**src/rtl/loop_ctrl_pkg.sv**
```systemverilog
`default_nettype none
// +----------------------------------------------------------------------+
// | loop_ctrl_pkg                                                        |
// | State encoding and default sizing for the timing-loop gain scheduler |
// | Revision: 1.0                                                        |
// +----------------------------------------------------------------------+
package loop_ctrl_pkg;

  typedef enum logic [1:0] {
    LC_IDLE = 2'd0,
    LC_ACQ  = 2'd1,
    LC_TRK  = 2'd2
  } lc_state_t;

  localparam int LC_ERR_W       = 16;
  localparam int LC_GAIN_W      = 16;
  localparam int LC_WIN_LOG2    = 5;
  localparam int LC_LOCK_WINS   = 4;
  localparam int LC_UNLOCK_WINS = 2;
  localparam int LC_ACQ_TO_WINS = 64;

endpackage
`default_nettype wire

```
**src/rtl/win_mag_avg.sv**
```systemverilog
`default_nettype none
// +----------------------------------------------------------------------+
// | win_mag_avg                                                          |
// | Windowed mean of saturated |err| over 2^WIN_LOG2 accepted samples    |
// | Revision: 1.0                                                        |
// +----------------------------------------------------------------------+
module win_mag_avg
  import loop_ctrl_pkg::*;
#(
  parameter int ERR_W    = LC_ERR_W,
  parameter int WIN_LOG2 = LC_WIN_LOG2
) (
  input  logic                    clk,
  input  logic                    reset,
  input  logic                    clr,
  input  logic                    smp_vld,
  input  logic signed [ERR_W-1:0] err,
  output logic                    win_done,
  output logic [ERR_W-1:0]        win_avg
);

  localparam int ACC_W = ERR_W + WIN_LOG2;
  localparam logic [ERR_W-1:0] NEG_MIN = {1'b1, {(ERR_W-1){1'b0}}};
  localparam logic [ERR_W-1:0] POS_MAX = {1'b0, {(ERR_W-1){1'b1}}};

  logic [ACC_W-1:0]    acc_q, acc_d;
  logic [WIN_LOG2-1:0] cnt_q, cnt_d;
  logic [ERR_W-1:0]    mag;
  logic [ACC_W-1:0]    sum;

  always_comb begin
    // The most negative code has no positive twin, so it clamps to full scale
    if (!err[ERR_W-1]) begin
      mag = err;
    end else if (err == NEG_MIN) begin
      mag = POS_MAX;
    end else begin
      mag = -err;
    end

    sum      = acc_q + ACC_W'(mag);
    win_done = smp_vld && (cnt_q == '1);
    win_avg  = ERR_W'(sum >> WIN_LOG2);

    acc_d = acc_q;
    cnt_d = cnt_q;
    if (clr) begin
      acc_d = '0;
      cnt_d = '0;
    end else if (smp_vld) begin
      if (win_done) begin
        acc_d = '0;
        cnt_d = '0;
      end else begin
        acc_d = sum;
        cnt_d = cnt_q + 1'b1;
      end
    end
  end

  always_ff @(posedge clk or posedge reset) begin
    if (reset) begin
      acc_q <= '0;
      cnt_q <= '0;
    end else begin
      acc_q <= acc_d;
      cnt_q <= cnt_d;
    end
  end

endmodule
`default_nettype wire

```
**src/rtl/loop_gain_sched.sv**
```systemverilog
`default_nettype none
// +----------------------------------------------------------------------+
// | loop_gain_sched                                                      |
// | Acquisition/tracking gain scheduler driven by windowed mean |err|    |
// | Revision: 1.0                                                        |
// +----------------------------------------------------------------------+
module loop_gain_sched
  import loop_ctrl_pkg::*;
#(
  parameter int ERR_W       = LC_ERR_W,
  parameter int GAIN_W      = LC_GAIN_W,
  parameter int WIN_LOG2    = LC_WIN_LOG2,
  parameter int LOCK_WINS   = LC_LOCK_WINS,
  parameter int UNLOCK_WINS = LC_UNLOCK_WINS,
  parameter int ACQ_TO_WINS = LC_ACQ_TO_WINS
) (
  input  logic                    clk,
  input  logic                    reset,
  input  logic                    en,
  input  logic                    err_valid,
  input  logic signed [ERR_W-1:0] err,
  input  logic [GAIN_W-1:0]       kp_acq,
  input  logic [GAIN_W-1:0]       ki_acq,
  input  logic [GAIN_W-1:0]       kp_trk,
  input  logic [GAIN_W-1:0]       ki_trk,
  input  logic [ERR_W-1:0]        lock_thr,
  input  logic [ERR_W-1:0]        unlock_thr,
  output logic [GAIN_W-1:0]       kp,
  output logic [GAIN_W-1:0]       ki,
  output logic                    gain_upd,
  output logic                    integ_clr,
  output logic                    locked,
  output logic [1:0]              state
);

  localparam int GC_W = $clog2(LOCK_WINS + 1);
  localparam int BC_W = $clog2(UNLOCK_WINS + 1);
  localparam int TC_W = $clog2(ACQ_TO_WINS + 1);
  localparam logic [GC_W-1:0] LOCK_N   = GC_W'(LOCK_WINS);
  localparam logic [BC_W-1:0] UNLOCK_N = BC_W'(UNLOCK_WINS);
  localparam logic [TC_W-1:0] TO_N     = TC_W'(ACQ_TO_WINS);

  lc_state_t         state_q, state_d;
  logic [GAIN_W-1:0] kp_q, kp_d, ki_q, ki_d;
  logic              gain_upd_q, gain_upd_d;
  logic              integ_clr_q, integ_clr_d;
  logic              locked_q, locked_d;
  logic [GC_W-1:0]   good_q, good_d, good_inc;
  logic [BC_W-1:0]   bad_q, bad_d, bad_inc;
  logic [TC_W-1:0]   to_q, to_d, to_inc;

  logic              smp_vld;
  logic              win_clr;
  logic              win_done;
  logic [ERR_W-1:0]  win_avg;
  logic              win_good;
  logic              win_bad;

  assign smp_vld = err_valid && en && (state_q != LC_IDLE);
  assign win_clr = !en || (state_q == LC_IDLE);

  win_mag_avg #(
    .ERR_W    (ERR_W),
    .WIN_LOG2 (WIN_LOG2)
  ) u_win (
    .clk      (clk),
    .reset    (reset),
    .clr      (win_clr),
    .smp_vld  (smp_vld),
    .err      (err),
    .win_done (win_done),
    .win_avg  (win_avg)
  );

  // Hysteresis: an average equal to either threshold is neither good nor bad
  assign win_good = win_avg < lock_thr;
  assign win_bad  = win_avg > unlock_thr;
  assign good_inc = good_q + 1'b1;
  assign bad_inc  = bad_q + 1'b1;
  assign to_inc   = to_q + 1'b1;

  always_comb begin
    state_d     = state_q;
    kp_d        = kp_q;
    ki_d        = ki_q;
    locked_d    = locked_q;
    gain_upd_d  = 1'b0;
    integ_clr_d = 1'b0;
    good_d      = good_q;
    bad_d       = bad_q;
    to_d        = to_q;

    if (!en) begin
      state_d  = LC_IDLE;
      kp_d     = '0;
      ki_d     = '0;
      locked_d = 1'b0;
      good_d   = '0;
      bad_d    = '0;
      to_d     = '0;
    end else begin
      case (state_q)
        LC_IDLE: begin
          state_d     = LC_ACQ;
          kp_d        = kp_acq;
          ki_d        = ki_acq;
          gain_upd_d  = 1'b1;
          integ_clr_d = 1'b1;
          good_d      = '0;
          bad_d       = '0;
          to_d        = '0;
        end
        LC_ACQ: begin
          if (win_done) begin
            // Lock wins over a coinciding acquisition timeout
            if (win_good && (good_inc == LOCK_N)) begin
              state_d    = LC_TRK;
              kp_d       = kp_trk;
              ki_d       = ki_trk;
              gain_upd_d = 1'b1;
              locked_d   = 1'b1;
              good_d     = '0;
              bad_d      = '0;
              to_d       = '0;
            end else if (to_inc == TO_N) begin
              integ_clr_d = 1'b1;
              good_d      = '0;
              to_d        = '0;
            end else begin
              good_d = win_good ? good_inc : '0;
              to_d   = to_inc;
            end
          end
        end
        LC_TRK: begin
          if (win_done) begin
            if (win_bad && (bad_inc == UNLOCK_N)) begin
              state_d    = LC_ACQ;
              kp_d       = kp_acq;
              ki_d       = ki_acq;
              gain_upd_d = 1'b1;
              locked_d   = 1'b0;
              good_d     = '0;
              bad_d      = '0;
              to_d       = '0;
            end else begin
              bad_d = win_bad ? bad_inc : '0;
            end
          end
        end
        default: begin
          state_d  = LC_IDLE;
          kp_d     = '0;
          ki_d     = '0;
          locked_d = 1'b0;
          good_d   = '0;
          bad_d    = '0;
          to_d     = '0;
        end
      endcase
    end
  end

  always_ff @(posedge clk or posedge reset) begin
    if (reset) begin
      state_q     <= LC_IDLE;
      kp_q        <= '0;
      ki_q        <= '0;
      gain_upd_q  <= 1'b0;
      integ_clr_q <= 1'b0;
      locked_q    <= 1'b0;
      good_q      <= '0;
      bad_q       <= '0;
      to_q        <= '0;
    end else begin
      state_q     <= state_d;
      kp_q        <= kp_d;
      ki_q        <= ki_d;
      gain_upd_q  <= gain_upd_d;
      integ_clr_q <= integ_clr_d;
      locked_q    <= locked_d;
      good_q      <= good_d;
      bad_q       <= bad_d;
      to_q        <= to_d;
    end
  end

  assign kp        = kp_q;
  assign ki        = ki_q;
  assign gain_upd  = gain_upd_q;
  assign integ_clr = integ_clr_q;
  assign locked    = locked_q;
  assign state     = state_q;

endmodule
`default_nettype wire

```
**config.mk**
```make
export PLATFORM = asap7
export DESIGN_NAME = loop_gain_sched
export DESIGN_NICKNAME = d
export VERILOG_FILES = /design/src/rtl/loop_ctrl_pkg.sv /design/src/rtl/win_mag_avg.sv /design/src/rtl/loop_gain_sched.sv
export SDC_FILE = /design/constraint.sdc
export NUM_CORES = 1
export LEC_CHECK = 0
export BUFFER_PORTS_ARGS = -buffer_cell BUFx2_ASAP7_75t_R
export CORE_ASPECT_RATIO = 0.8
export CORE_MARGIN = 1
export CORE_UTILIZATION = 50
export CORNER = BC
export CTS_CLUSTER_SIZE = 40
export DETAILED_ROUTE_END_ITERATION = 6
export GPL_ROUTABILITY_DRIVEN = 1
export MAX_ROUTING_LAYER = M5
export PLACE_DENSITY = 0.74
export SLEW_MARGIN = 20
export SYNTH_ARGS = -nofsm -noshare
export SYNTH_HDL_FRONTEND = slang
export SYNTH_SLANG_ARGS = --single-unit
```
**constraint.sdc**
```tcl
# times in ps, capacitances in fF
create_clock -name clk -period 785 [get_ports clk]
set_input_delay 39.25 -clock clk [delete_from_list [all_inputs] [get_ports clk]]
set_output_delay 39.25 -clock clk [all_outputs]
set_load 1 [all_outputs]
```
Word-level counts from Yosys, hierarchy flattened
Cells that the tools add are included.

Register bits: 75. Bits of input ports: 116. Output and inout port bits: 37. Word-level logic and storage cells: 110.

Add/sub/neg operators: 6. Magnitude comparators: 2. Eq/ne operators: 12. Multiplexer cells: 65. Reductions and logical operators: 14.

Operators by type and width (number): $mux 16 (12); $pmux 16 s3 (2); $mux 21 (3); $mux 7 (6); $mux 2 (11); $add 21x16->21 (1); $mux 3 (7); $eq 16x16->1 const B (1); $gt 16x16->1 (1); $lt 16x16->1 (1); $neg 16->16 (1); $mux 5 (3); $mux 1 (14); $pmux 7 s2 (1); $add 7x1->7 const B (1); $eq 7x7->1 const B (1); $ne 3x2->1 const B (2); $ne 3x3->1 const B (2); $pmux 1 s3 (2); $pmux 2 s3 (1); $pmux 3 s2 (1); $reduce_and 3->1 (2); $add 5x1->5 const B (1); $eq 5x5->1 const B (1); other kinds (15) (21).

Depth between registers and ports, before layout
Gate-level depths: netlist (run 1).

Word-level depth: 11. Depth in mapped cells: 21. Gate-level depth less buffers: 17.

By module
Synthesis (run 1) repeated with hierarchy kept, for this count alone.

Cell total of the unflattened synthesis: 780. Area total of the unflattened synthesis: 99.596 um^2.

Modules (own cells, without submodules): loop_gain_sched (times used 1, cells an instance 394, area each 50.738 um^2, seq. area each 18.575 um^2); win_mag_avg (times used 1, cells an instance 386, area each 48.858 um^2, seq. area each 9.856 um^2).

Least setup slack after synthesis (run 1)
OpenSTA, ideal clock, no wires.

Path kind: input to register. Start point: in err[3]. End point: reg ki_q[10] (netlist: ki[10]). Library setup time: 14.6 ps. Arrival: 488.2 ps. Data required time: 770.4 ps. Path slack: 282.1 ps. Stages on the path: 21. Path buffers: 4. Cells stage by stage: BUFx6f OR5x1 BUFx6f NOR3x2 AO21x1 AND2x2 FAx1 MAJx2 AO211x2 AOI211x1 NOR2x1 XOR2x2 AO222x2 OA211x2 OA21x2 OA222x2 OAI21x1 BUFx3 BUFx6f AO211x2 OA21x2.

Word-level cells in the longest chain between the ends: 8. Elaborated cells between the ends (all ways): 12. Classes of those cells: add/sub (2); order compare (2); eq/ne (3); mux (2); reduce/logical (3).

Ends and longest elaborated chain: start, declared (RTL line loop_gain_sched.sv:21) `input logic signed [ERR_W-1:0] err,`; $neg 16->16 / $eq 16x16->1 (equally long branches) (RTL line win_mag_avg.sv:38, win_mag_avg.sv:35); $mux 16 (RTL line win_mag_avg.sv:35) `end else if (err == NEG_MIN) begin`; $mux 16 (*) (RTL line win_mag_avg.sv:33) `if (!err[ERR_W-1]) begin`; $add 21x16->21 (*) (RTL line win_mag_avg.sv:41) `sum = acc_q + ACC_W'(mag);`; $gt 16x16->1 / $lt 16x16->1 (equally long branches) (RTL line loop_gain_sched.sv:77, loop_gain_sched.sv:76); $logic_and 1x1->1, on equally long branches (RTL line loop_gain_sched.sv:137, loop_gain_sched.sv:116); $ne 3x3->1 (no line); $reduce_and 4->1 (no line) (*); end signal, assigned (RTL line loop_gain_sched.sv:178) `ki_q <= ki_d;`; end, declared (RTL line loop_gain_sched.sv:44) `logic [GAIN_W-1:0] kp_q, kp_d, ki_q, ki_d;`.

Every way passes the cells marked *; elsewhere a longest branch is shown, timed or not. A chain may end at the register's enable or synchronous reset.

Worst setup path after layout (run 1)
Start point: in err[3]. End point: reg kp_q[15] (netlist: kp[15]).

Word-level cells in the longest chain between the ends: 8. Elaborated cells between the ends (all ways): 12. Classes of those cells: add/sub (2); order compare (2); eq/ne (3); mux (2); reduce/logical (3).

Ends and longest elaborated chain: $neg 16->16 / $eq 16x16->1 (equally long branches) (RTL line win_mag_avg.sv:38, win_mag_avg.sv:35); $mux 16 (RTL line win_mag_avg.sv:35); $mux 16 (*) (RTL line win_mag_avg.sv:33); $add 21x16->21 (*) (RTL line win_mag_avg.sv:41); $gt 16x16->1 / $lt 16x16->1 (equally long branches) (RTL line loop_gain_sched.sv:77, loop_gain_sched.sv:76); $logic_and 1x1->1, on equally long branches (RTL line loop_gain_sched.sv:137, loop_gain_sched.sv:116); $ne 3x3->1 (no line); $reduce_and 4->1 (no line) (*); end signal, assigned (RTL line loop_gain_sched.sv:177) `kp_q <= kp_d;`; end, declared (RTL line loop_gain_sched.sv:44).

Marks and branches as above.

==> run_results.csv, run 1 <==
group,metric,value,unit
grt,grt_overflow_total,0,
clock_network,htreeDepth,3,
clock_network,cts_buffer_depth,2,
yosys,synth_area_leader_cell,"DFFASRHQNx1",
clock_network,clk_pin_slew,18,ps
die,io_pins,153,
yosys,synthTopCellsByArea,"DFFASRHQNx1 25%, AO211x2 7.8%, XNOR2x2 6.6%",
routing,vias_per_cell,8.033,
routing,totalWireLength,2558,um
routing,drc,0,
grt,grt_usage,13.55,%
sta,relSlewSlack,44.83,%
place,dpl.hpwl,1990,um
sta,max_clock_freq,1.739,GHz
routing,drt-initial-drc-count,298,
worst_setup_path,cp.arrival,609,ps
grt,grt_pass1_vias,7896,
yosys,synth.top_cell.area_share,25.05,%
worst_setup_path,critPathCaptureType,"register",
sta,period_needed,575.0,ps
worst_setup_path,required,819,ps
layout,final_nets,1144,
worst_setup_path,critPathTopFamily,"compound AO/OA/AOI/OAI gates",
die,num_rows,49,
layout,insertedDiodeCount,0,
routing,dr.max_layer_used,"M5",
worst_setup_path,max_stage_delay,53,ps
routing,wl_m3,1072,um
yosys,ys_seq_area_share,25.05,%
power_and_ir_drop,leakagePower,68.05,nW
hold_path,hold_path_class,"input pin to register",
worst_setup_path,crit_type,"input pin to register",
power_and_ir_drop,seqPwrFrac,23.8,%
clock_network,cts_setup_buffers,0,
die,core_area,222.2,sq um
run,max_cap_violations,0,
sta,setup_viol,0,
routing,wl_m4,292,um
routing,routedWlPerCell,2.264,um
clock_network,cts.sinks,75,
worst_setup_path,path_cells,"BUFx2 -> OR5x1 -> NOR3x2 -> AO21x1 -> AND2x2 -> FAx1 -> MAJx2 -> AO211x2 -> AOI211x1 -> AOI21x1 -> OA21x2 -> XOR2x2 -> XNOR2x2 -> AO32x1 -> AO31x2 -> OAI21x1 -> BUFx3 -> AO211x2 -> OA21x2",
sta,finalCritPeriodShare,73.25,%
sta,hold_slack,6.778,ps
yosys,ys_seq_elements,75,
yosys,synth_area,113.5,sq um
layout,area_growth,13.59,%
worst_setup_path,crit_buf_inv,2,
worst_setup_path,path_max_fanout,30,
run_status,outcome,"completed",
routing,antenna_left,0,
die,dieArea,291.6,sq um
clock_network,ctsRootBufferMaster,"BUFx4",
power_and_ir_drop,cellPowerDensity,7319,nW/um^2
power_and_ir_drop,vdd_ir_drop_max,2661,uV
yosys,synth_ff_type,"DFFASRHQNx1",
yosys,synth.distinct_cells,48,
clock_network,cts_tree,"built",
worst_setup_path,crit_path_top_delay_cell,"OR5x1",
layout,n_fill_cell,1192,
die,die_w,18.84,um
yosys,netlist_instances,835,
die,start_util,51.08,%
sta,skew,4.350,ps
yosys,avgSynthCellArea,0.1359,sq um
clock_network,clock_latency,49,ps
sta,tightest_slew,176.5,ps
sta,tns,0,ps
yosys,yosysWarnings,1,
routing,dr.pass1.iters,4,
power_and_ir_drop,p_clk_share,10.3,%
power_and_ir_drop,p_switching,0.3919,mW
power_and_ir_drop,p_int,0.5517,mW
place,gp_congestion,0.6014,
worst_setup_path,r2r_slack,258,ps
die,die_y,15.48,um
power_and_ir_drop,p_comb_share,65.9,%
grt,grt_max_degree,76,
power_and_ir_drop,switching_share,41.53,%
sta,rsz0062_at_grt,"no",
routing,vias,9077,
yosys,async_reset_ff_share,100.0,%
grt,grt_pass1_wl,4004,um
worst_setup_path,start_kind,"input pin",
sta,hold_violations,0,
routing,wl_m2,1106,um
place,io_buffers,152,
sta,maxSlewViolCount,0,
layout,drive_gt1_share,44.48,%
clock_network,numCtsBuffers,9,
[stage by stage]
| step | instances | area, sq um | setup slack [ps] | total power [mW] | utilization, % |
|---|---|---|---|---|---|
| floorplan | 909 | 116.7 | 282.1 | 0.7631 | - |
| CTS | 1127 | 128.2 | 223.5 | 0.9412 | 57.70 |
| detailed placement | 1111 | 126.4 | 173.9 | 0.8447 | 56.87 |
| finish | 1130 | 128.9 | 210.0 | 0.9436 | 58.02 |
| global route | 1130 | 128.9 | 198.2 | 0.9783 | 58.02 |
| global placement | 1111 | 126.4 | 175.2 | 0.8420 | 56.87 |
[logic make-up (layout without fill, tap and decap cells)]
logic type / count (synthesis) / count (layout) / share of synthesized area, %
flops: 75 / 75 / 25.05
other cells: 1 / 75 / 0.03854
simple gates: 237 / 237 / 20.08
compound gates: 313 / 313 / 37.44
xor+xnor: 62 / 62 / 8.851
buf+inv: 138 / 261 / 7.438
fa+ha+maj: 9 / 9 / 1.105
[sequential cells by signal, indices dropped and copies added, names as in the netlist]
signal and count:
locked 1, integ_clr 1, good_q 3, u_win.cnt_q 5, u_win.acc_q 21, ki 16, bad_q 2, state 2
gain_upd 1, kp 16, to_q 7
[power by group through the flow]
| stage | combinational, mW | sequential [mW] | clock, mW |
|---|---|---|---|
| after floorplan | 0.547 | 0.216 | 0 |
| after global placement | 0.614 | 0.228 | 0 |
| after detailed placement | 0.616 | 0.228 | 0 |
| after CTS | 0.618 | 0.225 | 0.0983 |
| after global routing | 0.648 | 0.228 | 0.103 |
| final | 0.622 | 0.224 | 0.0971 |
[layer usage]
layer | global-route usage, % | vias up
M4 | 2.526 | 89
M7 | - | -
M1 | - | 3407
M6 | - | 0
M5 | 2.607 | 0
M2 | 28.47 | 4976
M3 | 17.60 | 605
[layout make-up]
cell class	instances	area (sq um)	share of cell area, %
flip-flops and latches	75	28.43	22.05
clock buffers	10	1.094	0.8482
inverters	86	3.776	2.929
clock inverters	6	0.7582	0.5881
tie cells	75	3.281	2.545
well taps	98	2.858	2.217
multi-input cells	621	76.57	59.40
repair buffers	159	12.15	9.421
[cell usage after synthesis (9+ instances only)]
library cell / count
NAND2x1: 31
NAND3x1: 9
OA211x2: 18
AND2x2: 41
NOR2x1: 22
OR4x1: 22
AO21x1: 44
OA21x2: 65
AOI21x1: 11
OAI22x1: 10
AO221x1: 10
BUFx2: 33
INVx1: 86
OA22x2: 11
AND3x1: 28
AO32x1: 47
DFFASRHQNx1: 75
XNOR2x2: 47
AND4x1: 9
BUFx6f: 10
AO211x2: 38
OAI21x1: 15
OR2x2: 24
OR3x1: 33
[worst reg2reg max path, stage delays in order (launching register included)]
cell and delay (ps):
DFFASRHQNx1 67, INVx1 19, OA31x2 28, AO221x1 33, OR4x1 29, OA22x2 25
AO31x2 27, AOI21x1 40, XNOR2x2 32, AO211x2 24, AOI221x1 13, OA21x2 24
OAI21x1 43, BUFx3 50, AO211x2 46, OA21x2 16
[cells in the final DEF, fill, tap and decap left out, types with 10 or more instances in the layout]
master,count
OR2x2,24
OR3x1,33
AO221x1,10
NOR2x1,22
BUFx2,153
OA211x2,18
AO21x1,44
OAI21x1,15
TIEHIx1,75
INVx1,85
AND2x2,41
DFFASRHQNx1,75
NAND2x1,31
AND3x1,28
OAI22x1,10
OR4x1,22
AOI21x1,11
OA21x2,65
OA22x2,11
AO211x2,38
AO32x1,47
XNOR2x2,47
[path summary, 6_finish.rpt]
| path | startpoint | endpoint | cells after the start |
|---|---|---|---|
| max in group asynchronous | reset | good_q[2] | 4 |
| min in group asynchronous | reset | u_win.acc_q[1] | 3 |
| hold / removal | en | gain_upd | 2 |
| setup reg to reg | u_win.acc_q[6] | ki[9] | 15 |
| hold reg to reg | to_q[6] | to_q[6] | 1 |
| setup / recovery | err[3] | kp[15] | 19 |
[timing repair]
item	in CTS	in global routing
setup endpoints to repair	0	0
hold endpoints to repair	0	4
hold buffers	0	1
gates resized for setup	0	0
Note: power is estimated with default switching activity, not from simulation.
==> run 2, diff against run 1 <==
- clock period: 785 -> 580 ps (I/O delays scaled with it)
==> run_results.csv, run 2 (synthesis gave the netlist of run 1 again) <==
group,metric,value,unit
run_status,outcome,"completed",
run,max_cap_violations,0,
die,io_pins,153,
worst_setup_path,crit_type,"input pin to register",
die,num_rows,49,
sta,setup_ws,64.36,ps
sta,hold_violations,0,
routing,drc,0,
die,die_y,15.48,um
power_and_ir_drop,p_switching,0.5290,mW
grt,grt_max_degree,70,
routing,vias_per_cell,8.100,
routing,antenna_left,0,
layout,multi_input_area,76.57,sq um
routing,wl_m4,324,um
clock_network,clk_pin_slew,19,ps
worst_setup_path,r2r_slack,93,ps
layout,seqCellArea,28.43,sq um
place,dp_cells,1117,
layout,fin_area,128.8,sq um
sta,maxSlewViolCount,0,
place,gp_congestion,0.6363,
sta,skew,4.279,ps
layout,largest_register_ffs,21,
routing,routedWlPerCell,2.330,um
power_and_ir_drop,seqPwrFrac,23.9,%
layout,layout_commonest_cell,"BUFx2",
layout,final_cell_mix,"155 x BUFx2, 85 x INVx1, 75 x DFFASRHQNx1, 75 x TIEHIx1, 65 x OA21x2",
worst_setup_path,rr_endpoint,"ki[11]",
worst_setup_path,crit_buf_inv,3,
sta,tns,0,ps
worst_setup_path,path_max_fanout,32,
routing,wl_m2,1100,um
place,dpl.hpwl,2066,um
worst_setup_path,critPathTopFamily,"compound AO/OA/AOI/OAI gates",
worst_setup_path,crit_path_top_delay_cell,"OR5x1",
layout,insertedDiodeCount,0,
sta,period_needed,515.6,ps
worst_setup_path,path_cells,"BUFx2 -> OR5x1 -> NOR3x2 -> BUFx3 -> AOI211x1 -> OA211x2 -> AO221x1 -> OA22x2 -> AO31x2 -> AOI21x1 -> XNOR2x2 -> AO211x2 -> AOI221x1 -> OA21x2 -> OAI21x1 -> BUFx6f -> AO211x2 -> OA21x2",
layout,final_nets,1150,
power_and_ir_drop,cellPowerDensity,9913,nW/um^2
die,die_w,18.84,um
layout,n_fill_cell,1216,
die,dieArea,291.6,sq um
worst_setup_path,max_stage_delay,64,ps
routing,dr.pass1.iters,4,
die,start_util,51.08,%
clock_network,cts.sinks,75,
routing,totalWireLength,2645,um
worst_setup_path,critPathCaptureType,"register",
layout,largest_register,"u_win.acc_q",
clock_network,cts_tree,"built",
layout,utilization,57.98,%
layout,area_growth,13.50,%
layout,final_cells,1135,
place,preCtsSetupSlack,24.68,ps
power_and_ir_drop,p_int,0.7479,mW
sta,finalCritPeriodShare,88.90,%
routing,vias,9194,
clock_network,cts_buffer_depth,2,
clock_network,htreeDepth,3,
die,core_area,222.2,sq um
sta,rsz0062_at_grt,"no",
worst_setup_path,start_kind,"input pin",
worst_setup_path,r2r-start,"u_win.acc_q[6]",
place,io_buffers,152,
power_and_ir_drop,p_comb_share,65.9,%
sta,hold_slack,1.863,ps
routing,drt-initial-drc-count,251,
clock_network,cts_setup_buffers,0,
clock_network,ctsRootBufferMaster,"BUFx4",
clock_network,numCtsBuffers,9,
power_and_ir_drop,switching_share,41.43,%
layout,drive_gt1_share,44.74,%
grt,grt_usage,14.09,%
grt,grt_pass1_vias,7933,
sta,max_clock_freq,1.939,GHz
worst_setup_path,reg2regPathDepth,15,
clock_network,clock_latency,49,ps
sta,setup_viol,0,
hold_path,hold_path_class,"input pin to asynchronous set/reset pin",
sta,tightest_slew,198.6,ps
grt,grt_pass1_wl,4139,um
power_and_ir_drop,leakagePower,68.32,nW
routing,wl_m3,1137,um
worst_setup_path,cp.arrival,551,ps
power_and_ir_drop,p_clk_share,10.2,%
place,dpl-instance-area,127.0,sq um
grt,grt_overflow_total,0,
sta,relSlewSlack,37.93,%
power_and_ir_drop,vdd_ir_drop_max,2940,uV
worst_setup_path,required,615,ps
power_and_ir_drop,power,1.277,mW
==> run 2: cell count changes in the layout (fill, tap and decap cells not counted) <==
cell	delta
BUFx2	+2
BUFx3	+4
BUFx16f	-2
INVx4	-1
INVx5	+1
BUFx6f	+2
BUFx8	-1
CKINVDCx5p33	-1
BUFx12	+1
==> run 2: worst max path at each step <==
stage            from       to  slack [ps]  depth (start not counted)
2_1_floorplan  err[3]   ki[10]          87                         21
3_3_place_gp   err[3]  to_q[4]          27                         18
3_5_place_dp   err[3]  to_q[4]          25                         18
4_1_cts        err[3]  to_q[4]          73                         18
5_1_grt        err[3]   kp[11]          56                         18
6_report       err[3]   ki[11]          64                         18
==> run 2: what timing repair did <==
item                      CTS  global route
hold buffers                3             0
hold endpoints to repair    7             0
resized for setup           0             0
==> run 2: power groups by stage <==
stage	logic, mW	registers [mW]	clock network, mW
detailed placement	0.837	0.310	0
global placement	0.832	0.309	0
CTS	0.840	0.305	0.132
finish	0.842	0.305	0.130
global route	0.877	0.309	0.137
floorplan	0.740	0.292	0
==> run 2: metal layers <==
metal | track usage, % | part of all wire, %
M7 | - | 0
M6 | - | 0
M5 | 2.579 | 3.1
M4 | 2.938 | 12
M3 | 18.95 | 43
M2 | 28.66 | 42
==> run 2: worst register-to-register path, delay by kind of cell, from the launching register on <==
kind                   cells  stage delay, ps
XOR/XNOR                   1              33
buffers and inverters      2              47
AND/OR/NAND/NOR            1              31
flip-flops                 1              66
AO/OA/AOI/OAI             11             298
==> run 2: cell type report <==
class | count | share of cell area, %
flip-flops and latches | 75 | 22.07
multi-input cells | 621 | 59.45
tie cells | 75 | 2.547
inverters | 86 | 2.932
clock buffers | 10 | 0.8942
repair buffers | 165 | 9.542
well taps | 98 | 2.218
clock inverters | 5 | 0.3509
